--- config.mk ---
export PLATFORM = asap7
export DESIGN_NAME = axi_stream_window_ctrl
export DESIGN_NICKNAME = d
export VERILOG_FILES = /design/src/rtl/axi_stream_window_ctrl.sv
export SDC_FILE = /design/constraint.sdc
export NUM_CORES = 1
export LEC_CHECK = 0
export BUFFER_PORTS_ARGS = -buffer_cell BUFx3_ASAP7_75t_R
export CAP_MARGIN = 30
export CORE_UTILIZATION = 35
export CORNER = WC
export DETAILED_ROUTE_END_ITERATION = 6
export GPL_TIMING_DRIVEN = 0
export PLACE_DENSITY_LB_ADDON = 0.25
export REMOVE_ABC_BUFFERS = 1
export SETUP_SLACK_MARGIN = 15.0
export SKIP_CTS_REPAIR_TIMING = 1
export SYNTH_ARGS = -nofsm -noshare
export SYNTH_HDL_FRONTEND = slang
export SYNTH_SLANG_ARGS = --single-unit
export TNS_END_PERCENT = 30
--- constraint.sdc ---
# times in ps, capacitances in fF
create_clock -name clk_i -period 670 [get_ports clk_i]
set_input_delay 67 -clock clk_i [delete_from_list [all_inputs] [get_ports clk_i]]
set_output_delay 67 -clock clk_i [all_outputs]
set_load 0.5 [all_outputs]
--- src/rtl/axi_stream_window_ctrl.sv ---
// -----------------------------------------------------------------------------
// axi_stream_window_ctrl
//
// Control path for a 3x3 sliding-window filter on an AXI4-Stream video input.
// It tracks the row/column position of every pixel and forwards pixels to the
// external window datapath as a registered shift strobe. When a pixel completes
// a full 3x3 neighbourhood, it raises a window-valid handshake on the output
// side. It also checks tlast against the configured line length and raises a
// sticky error on a protocol violation.
//
// Ports
//   clk_i, rst_n_i      clock (rising edge), asynchronous active-low reset
//   width_m1_i          pixels per row minus 1, latched on SOF
//   height_m1_i         rows per frame minus 1, latched on SOF
//   s_t*_i / s_tready_o AXI-Stream pixel input (tuser = SOF, tlast = EOL)
//   pix_o, pix_valid_o  pixel + shift strobe to the window datapath
//   line_len_o          latched width_m1 for the datapath line buffers
//   m_t*_o / m_tready_i window-result handshake (tuser = first, tlast = EOL)
//   frame_done_o        pulses when the last window of a frame is taken
//   err_o               sticky protocol error, cleared only by reset
// -----------------------------------------------------------------------------
`timescale 1ns/1ps
module axi_stream_window_ctrl #(
    parameter int DW_G = 8,
    parameter int CW_G = 13
) (
    input  logic            clk_i,
    input  logic            rst_n_i,
    input  logic [CW_G-1:0] width_m1_i,
    input  logic [CW_G-1:0] height_m1_i,
    input  logic [DW_G-1:0] s_tdata_i,
    input  logic            s_tvalid_i,
    input  logic            s_tuser_i,
    input  logic            s_tlast_i,
    output logic            s_tready_o,
    output logic [DW_G-1:0] pix_o,
    output logic            pix_valid_o,
    output logic [CW_G-1:0] line_len_o,
    output logic            m_tvalid_o,
    input  logic            m_tready_i,
    output logic            m_tuser_o,
    output logic            m_tlast_o,
    output logic            frame_done_o,
    output logic            err_o
);

    typedef enum logic [1:0] {IDLE, PRIME, RUN} state_t;

    localparam logic [CW_G-1:0] TWO = CW_G'(2);
    localparam logic [CW_G-1:0] ONE = CW_G'(1);

    state_t          state_q, state_d;
    logic [CW_G-1:0] col_q, col_d, row_q, row_d;
    logic [CW_G-1:0] wm1_q, wm1_d, hm1_q, hm1_d;
    logic [DW_G-1:0] pix_q, pix_d;
    logic            pix_valid_q, pix_valid_d;
    logic            m_tvalid_q, m_tvalid_d;
    logic            m_tuser_q, m_tuser_d;
    logic            m_tlast_q, m_tlast_d;
    logic            m_eof_q, m_eof_d;   // pending window is the last of its frame
    logic            err_q, err_d;

    logic            accept, sof, fwd, win, col_end, frame_end, tlast_bad, first_win;
    logic [CW_G-1:0] cur_col, cur_row, cur_w, cur_h;

    assign s_tready_o = !m_tvalid_q || m_tready_i;

    always_comb begin
        state_d     = state_q;
        col_d       = col_q;
        row_d       = row_q;
        wm1_d       = wm1_q;
        hm1_d       = hm1_q;
        pix_d       = pix_q;
        pix_valid_d = 1'b0;
        m_tvalid_d  = m_tvalid_q;
        m_tuser_d   = m_tuser_q;
        m_tlast_d   = m_tlast_q;
        m_eof_d     = m_eof_q;
        err_d       = err_q;

        accept = s_tvalid_i && s_tready_o;
        sof    = accept && s_tuser_i;
        fwd    = accept && (s_tuser_i || state_q != IDLE);

        // An SOF pixel sits at (0,0) of the newly configured frame, so it is
        // checked against the incoming config rather than the latched one.
        cur_col = sof ? '0          : col_q;
        cur_row = sof ? '0          : row_q;
        cur_w   = sof ? width_m1_i  : wm1_q;
        cur_h   = sof ? height_m1_i : hm1_q;

        col_end   = (cur_col == cur_w);
        frame_end = col_end && (cur_row == cur_h);
        tlast_bad = (s_tlast_i != col_end);
        first_win = (cur_row == TWO) && (cur_col == TWO);
        // Rows/cols >= 2 imply width/height >= 2, so tiny frames never window.
        win       = fwd && !tlast_bad && (cur_row >= TWO) && (cur_col >= TWO);

        if (sof) begin
            wm1_d   = width_m1_i;
            hm1_d   = height_m1_i;
            state_d = PRIME;
            if (state_q != IDLE) err_d = 1'b1;
        end

        if (fwd) begin
            pix_d       = s_tdata_i;
            pix_valid_d = 1'b1;
            if (tlast_bad) begin
                // Lost line sync: drop back and wait for the next SOF.
                err_d   = 1'b1;
                state_d = IDLE;
                col_d   = '0;
                row_d   = '0;
            end else begin
                if (col_end) begin
                    col_d = '0;
                    row_d = cur_row + ONE;
                end else begin
                    col_d = cur_col + ONE;
                    row_d = cur_row;
                end
                if (frame_end) begin
                    state_d = IDLE;
                    col_d   = '0;
                    row_d   = '0;
                end else if (first_win) begin
                    state_d = RUN;
                end
            end
        end

        // Hold the window result while downstream stalls; no pixel can be
        // accepted in that case because s_tready_o is low.
        if (!(m_tvalid_q && !m_tready_i)) begin
            m_tvalid_d = win;
            m_tuser_d  = win && first_win;
            m_tlast_d  = win && col_end;
            m_eof_d    = win && frame_end;
        end
    end

    always_ff @(posedge clk_i or negedge rst_n_i) begin
        if (!rst_n_i) begin
            state_q     <= IDLE;
            col_q       <= '0;
            row_q       <= '0;
            wm1_q       <= '0;
            hm1_q       <= '0;
            pix_q       <= '0;
            pix_valid_q <= 1'b0;
            m_tvalid_q  <= 1'b0;
            m_tuser_q   <= 1'b0;
            m_tlast_q   <= 1'b0;
            m_eof_q     <= 1'b0;
            err_q       <= 1'b0;
        end else begin
            state_q     <= state_d;
            col_q       <= col_d;
            row_q       <= row_d;
            wm1_q       <= wm1_d;
            hm1_q       <= hm1_d;
            pix_q       <= pix_d;
            pix_valid_q <= pix_valid_d;
            m_tvalid_q  <= m_tvalid_d;
            m_tuser_q   <= m_tuser_d;
            m_tlast_q   <= m_tlast_d;
            m_eof_q     <= m_eof_d;
            err_q       <= err_d;
        end
    end

    assign pix_o        = pix_q;
    assign pix_valid_o  = pix_valid_q;
    assign line_len_o   = wm1_q;
    assign m_tvalid_o   = m_tvalid_q;
    assign m_tuser_o    = m_tuser_q;
    assign m_tlast_o    = m_tlast_q;
    assign frame_done_o = m_tvalid_q && m_tready_i && m_eof_q;
    assign err_o        = err_q;

endmodule

--- asap7_excerpts/config.mk ---
# Some lines of asap7/config.mk
# A value set with ?= is a default, which the design's own settings replace.
export DONT_USE_CELLS          = *x1p*_ASAP7* *xp*_ASAP7*
export DONT_USE_CELLS          += SDF* ICG*
export PLACE_DENSITY ?= 0.60
export MIN_ROUTING_LAYER       ?= M2
export MIN_CLK_ROUTING_LAYER   ?= M4
export MAX_ROUTING_LAYER       ?= M7
--- asap7_excerpts/tech.lef ---
# Some lines of asap7/lef/asap7_tech_1x_201209.lef
LAYER M2
  TYPE ROUTING ;
  DIRECTION HORIZONTAL ;
  WIDTH 0.018 ;
  PITCH 0.045 0.036 ;
END M2
LAYER M3
  TYPE ROUTING ;
  DIRECTION VERTICAL ;
  PITCH 0.036 ;
  WIDTH 0.018 ;
END M3
LAYER M4
  TYPE ROUTING ;
  DIRECTION HORIZONTAL ;
  PITCH 0.048 ;
  WIDTH 0.024 ;
END M4
LAYER M5
  TYPE ROUTING ;
  DIRECTION VERTICAL ;
  PITCH 0.048 ;
  WIDTH 0.024 ;
END M5
LAYER M6
  TYPE ROUTING ;
  DIRECTION HORIZONTAL ;
  PITCH 0.064 ;
  WIDTH 0.032 ;
END M6
LAYER M7
  TYPE ROUTING ;
  DIRECTION VERTICAL ;
  PITCH 0.064 ;
  WIDTH 0.032 ;
  TYPE ROUTING ;
  DIRECTION VERTICAL ;
END M7
# Some lines of asap7/lef/asap7sc7p5t_28_R_1x_220121a.lef
SITE asap7sc7p5t
  CLASS CORE ;
  SIZE 0.054 BY 0.270 ;
END asap7sc7p5t
--- asap7_excerpts/setRC.tcl ---
# Some lines of asap7/setRC.tcl
# Resistance in kohm and capacitance in fF, per um of wire. Final timing uses extracted values instead.
set_layer_rc -layer M2 -resistance 4.62311E-02 -capacitance 1.84542E-01
set_layer_rc -layer M3 -resistance 3.63251E-02 -capacitance 1.53955E-01
set_layer_rc -layer M4 -resistance 2.03083E-02 -capacitance 1.89434E-01
set_layer_rc -layer M5 -resistance 1.93005E-02 -capacitance 1.71593E-01
set_layer_rc -layer M6 -resistance 1.18619E-02 -capacitance 1.76146E-01
set_layer_rc -layer M7 -resistance 1.25311E-02 -capacitance 1.47030E-01
set_wire_rc -signal -resistance 3.23151E-02 -capacitance 1.73323E-01
set_wire_rc -clock -resistance 5.13971E-02 -capacitance 1.44549E-01
--- asap7_excerpts/cells.lib ---
/* An excerpt, not the whole library; the values are those that the flow read. It holds, for a
   selection of cell families, the type with the most instances after synthesis of run 1. It also
   covers part of the worst setup path after synthesis of run 1. Delay tables are given for some
   arcs of that path, cut to the rows and columns near its slews and loads. Where several tables fit
   an arc's edges, the slowest sets its delay; tables that set no delay on this path are left out.
   The other tables are samples, cut to their first index points. All files have the units and
   conditions of the first. Everything else is left out. */
/* asap7/lib/NLDM/asap7sc7p5t_AO_RVT_SS_nldm_211120.lib.gz */
library (asap7sc7p5t_AO_RVT_SS_nldm_211120) {
  delay_model : table_lookup;
  capacitive_load_unit (1,ff);
  leakage_power_unit : "1pW";
  time_unit : "1ps";
  voltage_unit : "1V";
  nom_temperature : 100;
  nom_voltage : 0.63;
  operating_conditions (PVT_0P63V_100C) {
    process : 1;
    temperature : 100;
    voltage : 0.63;
  }
  lu_table_template (delay_template_7x7_x1) {
    variable_1 : input_net_transition;
    variable_2 : total_output_net_capacitance;
  }
  cell (AO32x1_ASAP7_75t_R) {
    area : 0.11664;
    pin (Y) {
      direction : output;
      function : "(A1 * A2 * A3) + (B1 * B2)";
      max_capacitance : 46.08;
      timing () {
        related_pin : "A2";
        timing_sense : positive_unate;
        timing_type : combinational;
        when : "(A1 * A3 * B1 * !B2)";
        cell_rise (delay_template_7x7_x1) {
          index_1 ("10, 20");
          index_2 ("0.72, 1.44, 2.88");
          values ( \
            "34.0297, 39.9348, 50.2149", \
            "36.5737, 42.472, 52.7516" \
          );
        }
      }
    }
    pin (A1) {
      direction : input;
      capacitance : 0.466978;
    }
    pin (A2) {
      direction : input;
      capacitance : 0.382854;
    }
    pin (A3) {
      direction : input;
      capacitance : 0.431154;
    }
    pin (B1) {
      direction : input;
      capacitance : 0.415392;
    }
    pin (B2) {
      direction : input;
      capacitance : 0.373094;
    }
  }
}
/* asap7/lib/NLDM/asap7sc7p5t_INVBUF_RVT_SS_nldm_220122.lib.gz */
library (asap7sc7p5t_INVBUF_RVT_SS_nldm_211120) {
  lu_table_template (delay_template_7x7_x1) {
    variable_1 : input_net_transition;
    variable_2 : total_output_net_capacitance;
  }
  cell (BUFx3_ASAP7_75t_R) {
    area : 0.08748;
    pin (Y) {
      direction : output;
      function : "A";
      max_capacitance : 92.16;
      timing () {
        related_pin : "A";
        timing_sense : positive_unate;
        timing_type : combinational;
        cell_fall (delay_template_7x7_x1) {
          index_1 ("20, 40");
          index_2 ("1.44, 2.88, 5.76, 11.52");
          values ( \
            "30.0864, 33.4763, 39.1304, 49.1311", \
            "37.0392, 40.4033, 46.0787, 56.0753" \
          );
        }
      }
    }
    pin (A) {
      direction : input;
      capacitance : 0.587707;
    }
  }
  cell (INVx1_ASAP7_75t_R) {
    area : 0.04374;
    leakage_power () {
      value : 707.158;
    }
    pin (Y) {
      direction : output;
      function : "!A";
      max_capacitance : 46.08;
    }
    pin (A) {
      direction : input;
      capacitance : 0.578766;
    }
  }
}
/* asap7/lib/NLDM/asap7sc7p5t_OA_RVT_SS_nldm_211120.lib.gz */
library (asap7sc7p5t_OA_RVT_SS_nldm_211120) {
  power_lut_template (power_template_7x7_x1) {
    variable_1 : input_transition_time;
    variable_2 : total_output_net_capacitance;
  }
  cell (OA21x2_ASAP7_75t_R) {
    area : 0.10206;
    leakage_power () {
      value : 2495.68;
    }
    pin (Y) {
      direction : output;
      function : "(A1 * B) + (A2 * B)";
      max_capacitance : 92.16;
      internal_power () {
        related_pin : "B";
        when : "(!A1 * A2)";
        rise_power (power_template_7x7_x1) {
          index_1 ("5, 10");
          index_2 ("1.44, 2.88, 5.76");
          values ( \
            "0.137654, 0.143701, 0.149335", \
            "0.135728, 0.141562, 0.147293" \
          );
        }
      }
    }
    pin (A1) {
      direction : input;
      capacitance : 0.513005;
    }
    pin (A2) {
      direction : input;
      capacitance : 0.542924;
    }
    pin (B) {
      direction : input;
      capacitance : 0.531608;
    }
  }
}
/* asap7/lib/NLDM/asap7sc7p5t_SEQ_RVT_SS_nldm_220123.lib */
library (asap7sc7p5t_SEQ_RVT_SS_nldm_220123) {
  lu_table_template (delay_template_7x7) {
    variable_1 : input_net_transition;
    variable_2 : total_output_net_capacitance;
  }
  power_lut_template (passive_power_template_7x1) {
    variable_1 : input_transition_time;
  }
  cell (DFFASRHQNx1_ASAP7_75t_R) {
    area : 0.37908;
    leakage_power () {
      value : 4004.39;
    }
    pin (QN) {
      direction : output;
      function : "IQN";
      max_capacitance : 46.08;
      timing () {
        related_pin : "CLK";
        timing_sense : non_unate;
        timing_type : rising_edge;
        cell_fall (delay_template_7x7) {
          index_1 ("5, 10, 20");
          index_2 ("2.88, 5.76");
          values ( \
            "103.894, 124.444", \
            "105.75, 126.286", \
            "109.433, 129.978" \
          );
        }
      }
    }
    pin (CLK) {
      direction : input;
      capacitance : 0.433982;
      internal_power () {
        when : "(!D * !RESETN * !SETN * !QN)";
        rise_power (passive_power_template_7x1) {
          index_1 ("5, 10, 20");
          values ( \
            "0.212268, 0.210696, 0.208206" \
          );
        }
      }
    }
    pin (D) {
      direction : input;
      capacitance : 0.527811;
    }
    pin (RESETN) {
      direction : input;
      capacitance : 0.704025;
    }
    pin (SETN) {
      direction : input;
      capacitance : 1.02641;
    }
    ff (IQN,IQNN) {
      clear : "!SETN";
      clocked_on : "CLK";
      next_state : "!D";
      preset : "!RESETN";
    }
  }
}
/* asap7/lib/NLDM/asap7sc7p5t_SIMPLE_RVT_SS_nldm_211120.lib.gz */
library (asap7sc7p5t_SIMPLE_RVT_SS_nldm_211120) {
  lu_table_template (delay_template_7x7_x1) {
    variable_1 : input_net_transition;
    variable_2 : total_output_net_capacitance;
  }
  cell (OR2x2_ASAP7_75t_R) {
    area : 0.08748;
    pin (Y) {
      direction : output;
      function : "(A) + (B)";
      max_capacitance : 92.16;
      timing () {
        related_pin : "B";
        timing_sense : positive_unate;
        timing_type : combinational;
        cell_rise (delay_template_7x7_x1) {
          index_1 ("40, 80, 160");
          index_2 ("1.44, 2.88");
          values ( \
            "37.8395, 43.1584", \
            "48.3695, 53.9155", \
            "63.1556, 69.0003" \
          );
        }
      }
    }
    pin (A) {
      direction : input;
      capacitance : 0.473034;
    }
    pin (B) {
      direction : input;
      capacitance : 0.486821;
    }
  }
}
== Cells and area after synthesis of run 1, for the excerpt's cell types ==
{| class="wikitable"
|+ Instances and area
! cell !! count !! area of all instances (um^2)
|-
| DFFASRHQNx1 || 68 || 25.777
|-
| INVx1 || 67 || 2.931
|-
| OA21x2 || 40 || 4.082
|-
| OR2x2 || 28 || 2.449
|-
| AO32x1 || 7 || 0.816
|-
| BUFx3 || 1 || 0.087
|-
| types not in the excerpt (29) || 233 || 24.349
|-
| total || 444 || 60.492
|}

== Worst setup path after synthesis of run 1, arc by arc ==
No wires, ideal clock.

* Path type: register -> register
* Clock arrival at the launching flip-flop: 0.0 ps

{| class="wikitable"
|+ Arc by arc
! cell !! timing arc !! edges !! input slew (ps) !! output load (fF) !! arc delay (ps) !! output arrival (ps)
|-
| DFFASRHQNx1 || CLK to QN || rise to fall || 0.0 || 3.04 || 103.1 || 103.1
|-
| OA211x2 || A1 to Y || fall to fall || 61.6 || 0.59 || 58.2 || 161.3
|-
| BUFx3 || A to Y || fall to fall || 20.2 || 3.93 || 35.6 || 196.9
|-
| OR4x1 || D to Y || fall to fall || 20.6 || 2.12 || 70.9 || 267.8
|-
| OR4x1 || D to Y || fall to fall || 37.4 || 2.17 || 73.9 || 341.7
|-
| OR4x1 || D to Y || fall to fall || 38.1 || 2.69 || 77.7 || 419.4
|-
| OR4x1 || D to Y || fall to fall || 43.1 || 2.48 || 76.9 || 496.3
|-
| NOR2x1 || B to Y || fall to rise || 41.2 || 1.91 || 30.4 || 526.7
|-
| OR2x2 || B to Y || rise to rise || 40.1 || 0.38 || 34.0 || 560.7
|-
| AO32x1 || A2 to Y || rise to rise || 11.4 || 0.51 || 32.6 || 593.3
|-
| BUFx2 || A to Y || rise to rise || 19.4 || 0.53 || 26.3 || 619.7
|}

* Data arrival time: 619.7 ps
* Data required time: 636.7 ps
* Path slack: 17.1 ps

==> results of run 1 <==
==> worst register-to-register path, stage by stage, from the launching register on <==
cell	delay, ps
DFFASRHQNx1	113
OA211x2	82
BUFx16f	45
OR4x1	62
OR4x1	67
OR4x1	70
OR4x1	81
NOR2x1	36
AND4x1	52
AO21x1	26
==> cell usage in the layout (no fill, tap or decap), types with 13 or more instances in the layout <==
cell,count
BUFx3,70
DFFASRHQNx1,68
TIEHIx1,68
INVx1,66
BUFx2,52
OA21x2,40
AO21x1,31
OR2x2,28
NOR2x1,22
OR4x1,17
OR3x1,14
OAI21x1,13
==> power groups by stage <==
stage,logic [W],clock network [W],registers [W]
2_1_floorplan,0.0000391,0,0.0000868
4_1_cts,0.0000604,0.0000685,0.0000861
3_3_place_gp,0.0000572,0,0.0000879
6_report,0.0000663,0.0000672,0.0000861
5_1_grt,0.0000699,0.0000714,0.0000866
3_5_place_dp,0.0000602,0,0.0000880
==> cell families (layout without fill, tap and decap cells) <==
group | after synthesis | count (layout)
AND/OR/NAND/NOR | 137 | 137
buffers and inverters | 94 | 218
AO/OA/AOI/OAI | 138 | 138
other | 1 | 68
XOR/XNOR | 6 | 6
flip-flops | 68 | 68
==> final timing paths <==
path / to / slack, ps
max in group asynchronous: row_q[7] / 597
max reg2reg: col_q[12] / 9
min: col_q[10] / 14
max: col_q[12] / 9
min in group clk_i: line_len_o[12] / 23
min reg2reg: m_tlast_o / 83
==> sequential cells by signal (all words and copies together), names as in the netlist <==
signal	flops
col_q	13
err_o	1
row_q	13
m_tuser_o	1
pix_valid_o	1
line_len_o	13
m_eof_q	1
hm1_q	13
state_q	2
m_tlast_o	1
m_tvalid_o	1
pix_o	8
==> cells in the mapped netlist, drive strengths merged (2+ instances only) <==
master / number
NOR2: 22
AO222: 2
OA222: 2
AOI22: 10
AO32: 7
OA21: 40
OR3: 14
AND4: 12
OA211: 3
XOR2: 4
AO22: 5
NOR3: 2
AND2: 12
INV: 67
AO221: 8
AND5: 5
AO21: 32
OR5: 3
OR2: 28
OAI22: 7
NAND2: 15
AND3: 7
DFFASRHQN: 68
XNOR2: 2
AOI21: 4
OAI21: 13
BUF: 27
OR4: 17
==> metrics by stage <==
stage / hold slack (ps) / util, % / area (sq um) / setup slack [ps]
CTS: -32.69 / 43.37 / 73.45 / -93.27
global placement: 83.66 / 41.39 / 70.10 / -353.2
detailed placement: 79.88 / 42.36 / 71.75 / -88.88
floorplan: 38.75 / - / 61.44 / -192.4
finish: 14.45 / 46.67 / 79.04 / 8.538
global route: 12.64 / 46.67 / 79.04 / -4.037
==> routing by layer <==
layer	global-route usage [%]	vias to the layer above	part of all wire [%]
M5	2.244	0	3.1
M4	2.381	59	7.9
M6	0	0	0
M1	-	1860	-
M3	16.54	281	52
M7	0	-	0
M2	17.24	2880	37
==> cell type report <==
| class | instances | area, sq um | area share (%) |
|---|---|---|---|
| Clock buffer | 11 | 1.298 | 1.642 |
| Clock inverter | 5 | 0.4082 | 0.5165 |
| Inverter | 67 | 2.945 | 3.726 |
| Multi-Input combinational cell | 281 | 30.01 | 37.96 |
| Sequential cell | 68 | 25.78 | 32.61 |
| Tap cell | 96 | 2.799 | 3.542 |
| Tie cell | 68 | 2.974 | 3.763 |
| Timing Repair Buffer | 135 | 12.83 | 16.23 |
==> results.md, run 1 <==
* Status: finished, final reports clean
* Max-cap check violation count at 0
* Crit start category: register
* Clock network fraction of design power at slightly above 30%
* Num ports at 68
* CTS tree: done
* Total Routing Usage GR at 7.901%
* Crit path largest cell delay at 113 ps
* Internal power at 0.0001453 W
* Die Width at 15.15 um
* #FFs+latches synth at 68
* Crit-path cells: OA211x2, BUFx16f, OR4x1, OR4x1, OR4x1, OR4x1, NOR2x1, AND4x1, AO21x1
* Max_slew headroom at 59.86%
* Slowest CP cell: DFFASRHQNx1
* Seq/Total Area, Yosys at 42.61%
* Final period utilization at 98.73%
* Peak VDD IR at 784.8 uV
* Post-DP HPWL at 1088 um
* Post-synthesis compound-gate area fraction at 26.46%
* Cell count after synthesis at about 440
* Slew Viols, Final at 0
* WL final at 1500 um
* Min-Delay Path Class: input port to async pin
* Sw frac at 33.46%
* # rows at 48
* DR pass1 iterations at 4
* CTS sink count at 68
* FMAX at around 1500 MHz
* Ys async rst share at 100.0%
* Critical Path AT at 728 ps
* Share of layout cells above drive strength 1 at 39.69%
* CTS Root Cell: BUFx4
* Stages on the worst setup path at 9
* Fin crit period at ~660 ps
* Final std cells w/o fill at ~730
* Most frequent cell on the critical path: OR4x1
* Sequential Power Share at 39.2%
* Buffer depth of the longest clock path at 2
* RSZ-0062 raised after global routing: yes
* WL M4 at 118 um
* Worst r2r path cells at 9
* Worst-Skew Late Latency at 96 ps
* Post-synthesis xor/xnor area fraction at 1.591%
* Main combinational cell family by area after synthesis: compound AO/OA/AOI/OAI gates
* WP data required at 736 ps
* Cell area after synthesis at 60.49 sq um
* Die area at ~230 sq um
* Global-route wire length before repair at 2280 um
* Synth area leaders: DFFASRHQNx1, OA21x2, INVx1, AO21x1, OR2x2
* WL M3 at 778 um
* DRC errors left at 0
* Port bufs at 67
* Nets at 670
* DR WL/cell at slightly above 2 um
* Iter 0 DRT Violations at 119
* Area Overhead vs Synth at 30.66%
* Adder-Cell Fraction of Synth Area at 0%
* Net Sw Power at around 0.000073 W
* Leak at 857.5 nW
* Final Power at about 0.00022 W
* Simple-gate share of the synthesized area at 21.14%
* Reg2reg start: m_tvalid_o
* ANT cells at 0
* Worst-Margin Slew at 128.4 ps
* Via density at just under 7
* Vias in the first global route at 4,469
* CTS buffer count at 9
* Yosys top cell by area: DFFASRHQNx1
* Routed via count at 5,080
* CP Capture Type: register
* DP Cell Count at 655
* Beginning of the critical path: m_tvalid_o
* Antenna-violating nets left at 0
* GPL Wtd Cong at 0.5424
* Synth warn at 1
* Power density cells at 2779 nW/um^2
* M2 wire length at about 560 um
* Core footprint at 169.4 sq um
* Post-synth top area share at 42.61%
* Worst Path Max Fanout at 8
* Fill cell count at 885
* Ys flop type: DFFASRHQNx1
* Setup TNS at 0 ps
* Remaining Overflow, GRT at 0
* Combinational fraction of design power at 30.2%
* Final Skew at 7.921 ps
* Count of final setup violators at 0
* CP Buf/Inv Count at 1
* Pin count of the biggest net entering global routing at 53
* Die Span Y at 15.15 um
* Initial core utilization at 35.72%
* Clk slew on worst S/H paths at 39 ps
* Final Hold Fails at 0
* Synth cell types at 35
* Worst Path Class, Setup: register to register
* Delay-heaviest family, CP: simple AND/OR/NAND/NOR gates
* CTS H-Tree Depth at 3
* Synthesized area per cell at 0.1362 sq um
No activity file was read; power rests on OpenSTA's default activity.
==> run 2: changes to the inputs <==
==> constraint.sdc (replaced) <==
# times in ps, capacitances in fF
create_clock -name clk_i -period 585 [get_ports clk_i]
set_input_delay 58.5 -clock clk_i [delete_from_list [all_inputs] [get_ports clk_i]]
set_output_delay 58.5 -clock clk_i [all_outputs]
set_load 0.5 [all_outputs]
==> run 2 against run 1 <==
The flow now finishes with violations (negative setup slack). Clock power increased by 15%. Cell count increased by 2.9%. Total power increased by 16%. Sequential share of layout area decreased by 0.95 points. Wire length increased by 2.8%. Largest power group unchanged. Clock skew decreased by 0.59 ps.
==> results.md, run 2 (same netlist as run 1, synthesis figures left out) <==
* CTS sink count at 68 (unchanged)
* Final Hold Fails at 0 (unchanged)
* Final WS setup at -77.97 ps (was 8.538 ps)
* Via density at 6.830 (was 6.949)
* Crit-path cells: OA211x2, BUFx16f, OR4x1, OR4x1, OR4x1, OR4x1, NOR2x1, AND4x1, AO21x1 (unchanged)
* DR WL/cell at 2.051 um (was 2.052 um)
* Critical Path AT at 730 ps (was 728 ps)
* Final core utilization at 48.06% (was 46.67%)
* # rows at 48 (unchanged)
* Combinational fraction of design power at 31.2% (was 30.2%)
* Max-cap check violation count at 0 (unchanged)
* RSZ-0062 raised after global routing: yes (unchanged)
* Final Power at 0.0002553 W (was 0.0002196 W)
* Initial core utilization at 35.72% (unchanged)
* Crit start category: register (unchanged)
* Count of final setup violators at 32 (was 0)
* Post-DP HPWL at 1088 um (unchanged)
* Global-route wire length before repair at 2280 um (unchanged)
* Num ports at 68 (unchanged)
* Routed via count at 5,136 (was 5,080)
* CTS buffer count at 9 (unchanged)
* FMAX at 1508 MHz (was 1512 MHz)
* Design Area, Final at 81.40 sq um (was 79.04 sq um)
* Nets at 691 (was 670)
* Clock network fraction of design power at 30.2% (was 30.6%)
* Final period utilization at 113.3% (was 98.73%)
* Die area at 229.4 sq um (unchanged)
* Status: complete, but fails checks (was finished, final reports clean)
* Die Width at 15.15 um (unchanged)
* Fin crit period at 663.0 ps (was 661.5 ps)
* Delay-heaviest family, CP: simple AND/OR/NAND/NOR gates (unchanged)
* Iter 0 DRT Violations at 98 (was 119)
* Most common cell after layout, fill and taps aside: BUFx3 (unchanged)
* CP Capture Type: register (unchanged)
* Failing checks: negative setup slack
* Core footprint at 169.4 sq um (unchanged)
* Slew Viols, Final at 0 (unchanged)
* DR pass1 iterations at 4 (unchanged)
* WP data required at 652 ps (was 736 ps)
* Peak VDD IR at 916.2 uV (was 784.8 uV)
* Crit path largest cell delay at 114 ps (was 113 ps)
* ANT cells at 0 (unchanged)
* DRC errors left at 0 (unchanged)
* CP Buf/Inv Count at 1 (unchanged)
* Sequential Power Share at 38.6% (was 39.2%)
* Area Overhead vs Synth at 34.56% (was 30.66%)
* Die Span Y at 15.15 um (unchanged)
* CTS Root Cell: BUFx4 (unchanged)
* Worst-Margin Slew at 130.6 ps (was 128.4 ps)
* Leak at 912.6 nW (was 857.5 nW)
* Pin count of the biggest net entering global routing at 53 (unchanged)
* Setup TNS at -1407 ps (was 0 ps)
* Remaining Overflow, GRT at 0 (unchanged)
* Clk slew on worst S/H paths at 35 ps (was 39 ps)
* CTS H-Tree Depth at 3 (unchanged)
* Share of layout cells above drive strength 1 at 42.07% (was 39.69%)
* Sw frac at 33.44% (was 33.46%)
* Most frequent cells in the layout: BUFx3, DFFASRHQNx1, TIEHIx1, INVx1, BUFx2 (unchanged)
* Worst-Skew Late Latency at 95 ps (was 96 ps)
* GPL Wtd Cong at 0.5424 (unchanged)
* WL final at 1542 um (was 1500 um)
* Power density cells at 3137 nW/um^2 (was 2779 nW/um^2)
* Placed cell area at 71.75 sq um (unchanged)
* Slowest CP cell: DFFASRHQNx1 (unchanged)
* Net Sw Power at 0.00008538 W (was 0.00007348 W)
* Worst Path Class, Setup: register to register (unchanged)
* Final Skew at 7.329 ps (was 7.921 ps)
* Vias in the first global route at 4,469 (unchanged)
* Buffer depth of the longest clock path at 2 (unchanged)
* Worst Path Max Fanout at 8 (unchanged)
* CTS tree: done (unchanged)
* Min-Delay Path Class: input port to async pin (unchanged)
* Total Routing Usage GR at 7.901% (unchanged)
* Internal power at 0.0001690 W (was 0.0001453 W)
* Max_slew headroom at 59.19% (was 59.86%)
* Most frequent cell on the critical path: OR4x1 (unchanged)
* Port bufs at 67 (unchanged)
* Antenna-violating nets left at 0 (unchanged)
==> run 2: cell types whose count changed in the layout (fill, tap and decap cells not counted), moves of 2 or more <==
| cell | previous run | this run |
|---|---|---|
| AND2x2 | 11 | 9 |
| AND2x4 | 1 | 3 |
| BUFx2 | 52 | 63 |
| BUFx3 | 70 | 74 |
| BUFx4 | 9 | 11 |
| BUFx6f | 5 | 8 |
| NAND2x1 | 12 | 10 |
| NAND2x2 | 3 | 5 |
==> run 2: power by group through the flow <==
stage / Sequential [W] / Clock [W] / Combinational (W)
detailed placement: 0.000101 / 0 / 0.0000689
global placement: 0.000101 / 0 / 0.0000655
finish: 0.0000986 / 0.0000771 / 0.0000796
floorplan: 0.0000993 / 0 / 0.0000447
CTS: 0.0000986 / 0.0000784 / 0.0000691
global route: 0.0000992 / 0.0000818 / 0.0000838
==> run 2: path summary, 6_finish.rpt <==
| path | end | cells after the start | from | slack [ps] |
|---|---|---|---|---|
| max | col_q[12] | 9 | m_tvalid_o | -78 |
| min | line_len_o[0] | 3 | rst_n_i | 8 |
| max reg2reg | col_q[12] | 9 | m_tvalid_o | -78 |
| min reg2reg | m_tlast_o | 1 | m_tlast_o | 83 |
| max in group asynchronous | row_q[7] | 3 | rst_n_i | 520 |
| min in group clk_i | line_len_o[12] | 3 | width_m1_i[12] | 14 |
==> run 2: area by class of cell <==
| cell class | count | area (sq um) |
|---|---|---|
| multi-input cells | 281 | 30.30 |
| well taps | 96 | 2.799 |
| clock buffers | 11 | 1.298 |
| repair buffers | 156 | 14.89 |
| inverters | 67 | 2.960 |
| fillers | 883 | 87.96 |
| clock inverters | 5 | 0.4082 |
| tie cells | 68 | 2.974 |
| flip-flops and latches | 68 | 25.78 |
==> run 2: per-stage QoR <==
stage / cells / worst slack, ps / hold WS [ps]
after floorplan: 484 / -277.4 / 30.25
after global placement: 647 / -438.2 / 83.66
after detailed placement: 655 / -173.9 / 71.38
after CTS: 671 / -178.3 / -41.19
after global routing: 752 / -88.49 / 4.141
final: 752 / -77.97 / 7.917
==> run 2: tightest hold or removal path: cells and delay by family <==
family   cells  cell delay [ps]
buf+inv      3               85
==> run 2: metal layers <==
layer  global-route usage [%]  routed length (um)  vias to the layer above  part of all wire [%]
M7                          0                   0                        -                     0
M6                          0                   0                        0                     0
M1                          -                   -                     1902                     -
M3                      16.54                 800                      291                    52
M4                      2.381                 132                       59                   8.6
M5                      2.244                  47                        0                   3.0
M2                      17.24                 562                     2884                    36
==> run 3: changes to the inputs <==
--- a/config.mk
+++ b/config.mk
@@ -7,6 +7,7 @@
 export LEC_CHECK = 0
 export BUFFER_PORTS_ARGS = -buffer_cell BUFx3_ASAP7_75t_R
 export CAP_MARGIN = 30
+export CORE_MARGIN = 3
 export CORE_UTILIZATION = 35
 export CORNER = WC
 export DETAILED_ROUTE_END_ITERATION = 6
==> run 3 against run 2 <==
Register-to-register slack worse by 22 ps. Total power up 1.1%. The flow still finishes with violations (negative setup slack). Largest power group unchanged. First-iteration DRC count down 55%. Count of clock-buffer cells in the layout up 5. Cell count down 1.2%. Critical endpoint is now col_q[10]. Critical path depth up 1. Highest routed layer unchanged.
==> results.md, run 3 (same netlist as run 1, synthesis figures left out) <==
* Status: complete, but fails checks (unchanged)
* Failing checks: negative setup slack (unchanged)
* GPL Wtd Cong at 0.5457 (was 0.5424)
* Initial core utilization at 36.33% (was 35.72%)
* DR pass1 iterations at 4 (unchanged)
* Delay-heaviest family, CP: simple AND/OR/NAND/NOR gates (unchanged)
* Clk slew on worst S/H paths at 32 ps (was 35 ps)
* # rows at 47 (was 48)
* Global-route wire length before repair at 2352 um (was 2280 um)
* Final Hold Fails at 0 (unchanged)
* Max-cap check violation count at 0 (unchanged)
* ANT cells at 0 (unchanged)
* Buffer depth of the longest clock path at 2 (unchanged)
* RSZ-0062 raised after global routing: yes (unchanged)
* Share of layout cells above drive strength 1 at 40.99% (was 42.07%)
* Critical Path AT at 742 ps (was 730 ps)
* Most frequent cells in the layout: BUFx3, DFFASRHQNx1, TIEHIx1, INVx1, BUFx2 (unchanged)
* Peak VDD IR at 940.9 uV (was 916.2 uV)
* Antenna-violating nets left at 0 (unchanged)
* Design Area, Final at 80.50 sq um (was 81.40 sq um)
* CTS H-Tree Depth at 3 (unchanged)
* CTS sink count at 68 (unchanged)
* Port bufs at 67 (unchanged)
* Most common cell after layout, fill and taps aside: BUFx3 (unchanged)
* CTS Root Cell: BUFx4 (unchanged)
* Leak at 894.4 nW (was 912.6 nW)
* CTS buffer count at 9 (unchanged)
* Final Skew at 6.177 ps (was 7.329 ps)
* Worst-Skew Late Latency at 92 ps (was 95 ps)
* Setup TNS at -1941 ps (was -1407 ps)
* Core footprint at 166.5 sq um (was 169.4 sq um)
* Final std cells w/o fill at 743 (was 752)
* Total Routing Usage GR at 5.065% (was 7.901%)
* Slowest CP cell: DFFASRHQNx1 (unchanged)
* Die Width at 19.15 um (was 15.15 um)
* Placed cell area at 71.05 sq um (was 71.75 sq um)
* WL final at 1610 um (was 1542 um)
* CP Buf/Inv Count at 3 (was 1)
* Nets at 684 (was 691)
* Post-DP HPWL at 1184 um (was 1088 um)
* Vias in the first global route at 4,289 (was 4,469)
* Remaining Overflow, GRT at 0 (unchanged)
* R2R setup slack at -99 ps (was -78 ps)
* Worst hold margin at 14.71 ps (was 7.917 ps)
* DRC errors left at 0 (unchanged)
* Slew Viols, Final at 0 (unchanged)
* Crit-path cells: BUFx3, OA211x2, BUFx12f, OR4x1, OR4x1, OR4x1, OR4x1, BUFx3, AO221x1, OAI22x1 (was OA211x2, BUFx16f, OR4x1, OR4x1, OR4x1, OR4x1, NOR2x1, AND4x1, AO21x1)
* CP Capture Type: register (unchanged)
* Worst Path Max Fanout at 6 (was 8)
* DP Cell Count at 651 (was 655)
* Area Overhead vs Synth at 33.07% (was 34.56%)
* Crit start category: register (unchanged)
* Die area at 366.6 sq um (was 229.4 sq um)
* CTS tree: done (unchanged)
* Place WS at -165.5 ps (was -173.9 ps)
* Pin count of the biggest net entering global routing at 69 (was 53)
* DR WL/cell at 2.167 um (was 2.051 um)
* Final period utilization at 117.0% (was 113.3%)
* Num ports at 68 (unchanged)
* Die Span Y at 19.15 um (was 15.15 um)
* Min-Delay Path Class: input port to async pin (unchanged)
* Final WS setup at -99.48 ps (was -77.97 ps)
* WP data required at 643 ps (was 652 ps)
* Worst Path Class, Setup: register to register (unchanged)
* Crit path largest cell delay at 111 ps (was 114 ps)
* Iter 0 DRT Violations at 44 (was 98)
* Most frequent cell on the critical path: OR4x1 (unchanged)
* Count of final setup violators at 32 (unchanged)
* Worst-Margin Slew at 132.3 ps (was 130.6 ps)
* Fin crit period at 684.5 ps (was 663.0 ps)
* FMAX at 1461 MHz (was 1508 MHz)
* Routed via count at 5,041 (was 5,136)
* Power density cells at 3207 nW/um^2 (was 3137 nW/um^2)
* Max_slew headroom at 58.65% (was 59.19%)
* Via density at 6.785 (was 6.830)
## run 3: path summary, 6_finish.rpt
check	startpoint	endpoint	cells past startpoint
hold / removal	rst_n_i	hm1_q[5]	3
setup reg to reg	m_tvalid_o	col_q[10]	10
setup / recovery	m_tvalid_o	col_q[10]	10
min in group clk_i	width_m1_i[12]	line_len_o[12]	3
hold reg to reg	m_tlast_o	m_tlast_o	1
max in group asynchronous	rst_n_i	row_q[8]	3
## run 3: area by class of cell
type | count | area (sq um)
tap | 94 | 2.741
sequential | 68 | 25.78
inverter | 67 | 2.974
tie | 68 | 2.974
clock buffer | 16 | 1.866
fill | 874 | 86.02
timing repair buffer | 149 | 14.10
multi-input combinational | 281 | 30.06
## run 3: stage by stage
step                      power (W)  utilization, %
after floorplan           0.0001441               -
after global placement    0.0001669           42.06
after detailed placement  0.0001693           42.67
after CTS                 0.0002497           43.79
after global routing      0.0002687           48.34
final                     0.0002581           48.34
## run 3: routing by layer
metal | wire [um] | up-vias | track usage, %
M7 | 0 | - | 0
M6 | 0 | 0 | 0
M5 | 70 | 0 | 2.055
M4 | 194 | 48 | 2.432
M3 | 760 | 304 | 9.714
M2 | 584 | 2801 | 10.59
M1 | - | 1888 | -
## run 3: worst register-to-register path, stage delays in order (launching register included)
cell	delay, ps
DFFASRHQNx1	111
BUFx3	43
OA211x2	67
BUFx12f	36
OR4x1	69
OR4x1	72
OR4x1	74
OR4x1	76
BUFx3	37
AO221x1	46
OAI22x1	22
## run 3: power breakdown
group	total, W	switching, W	internal (W)	leakage, nW
logic	0.0000789	0.0000349	0.0000433	710
registers	0.0000987	0.00000802	0.0000905	152
clock network	0.0000805	0.0000361	0.0000444	31.8
total	0.000258	0.0000790	0.000178	894
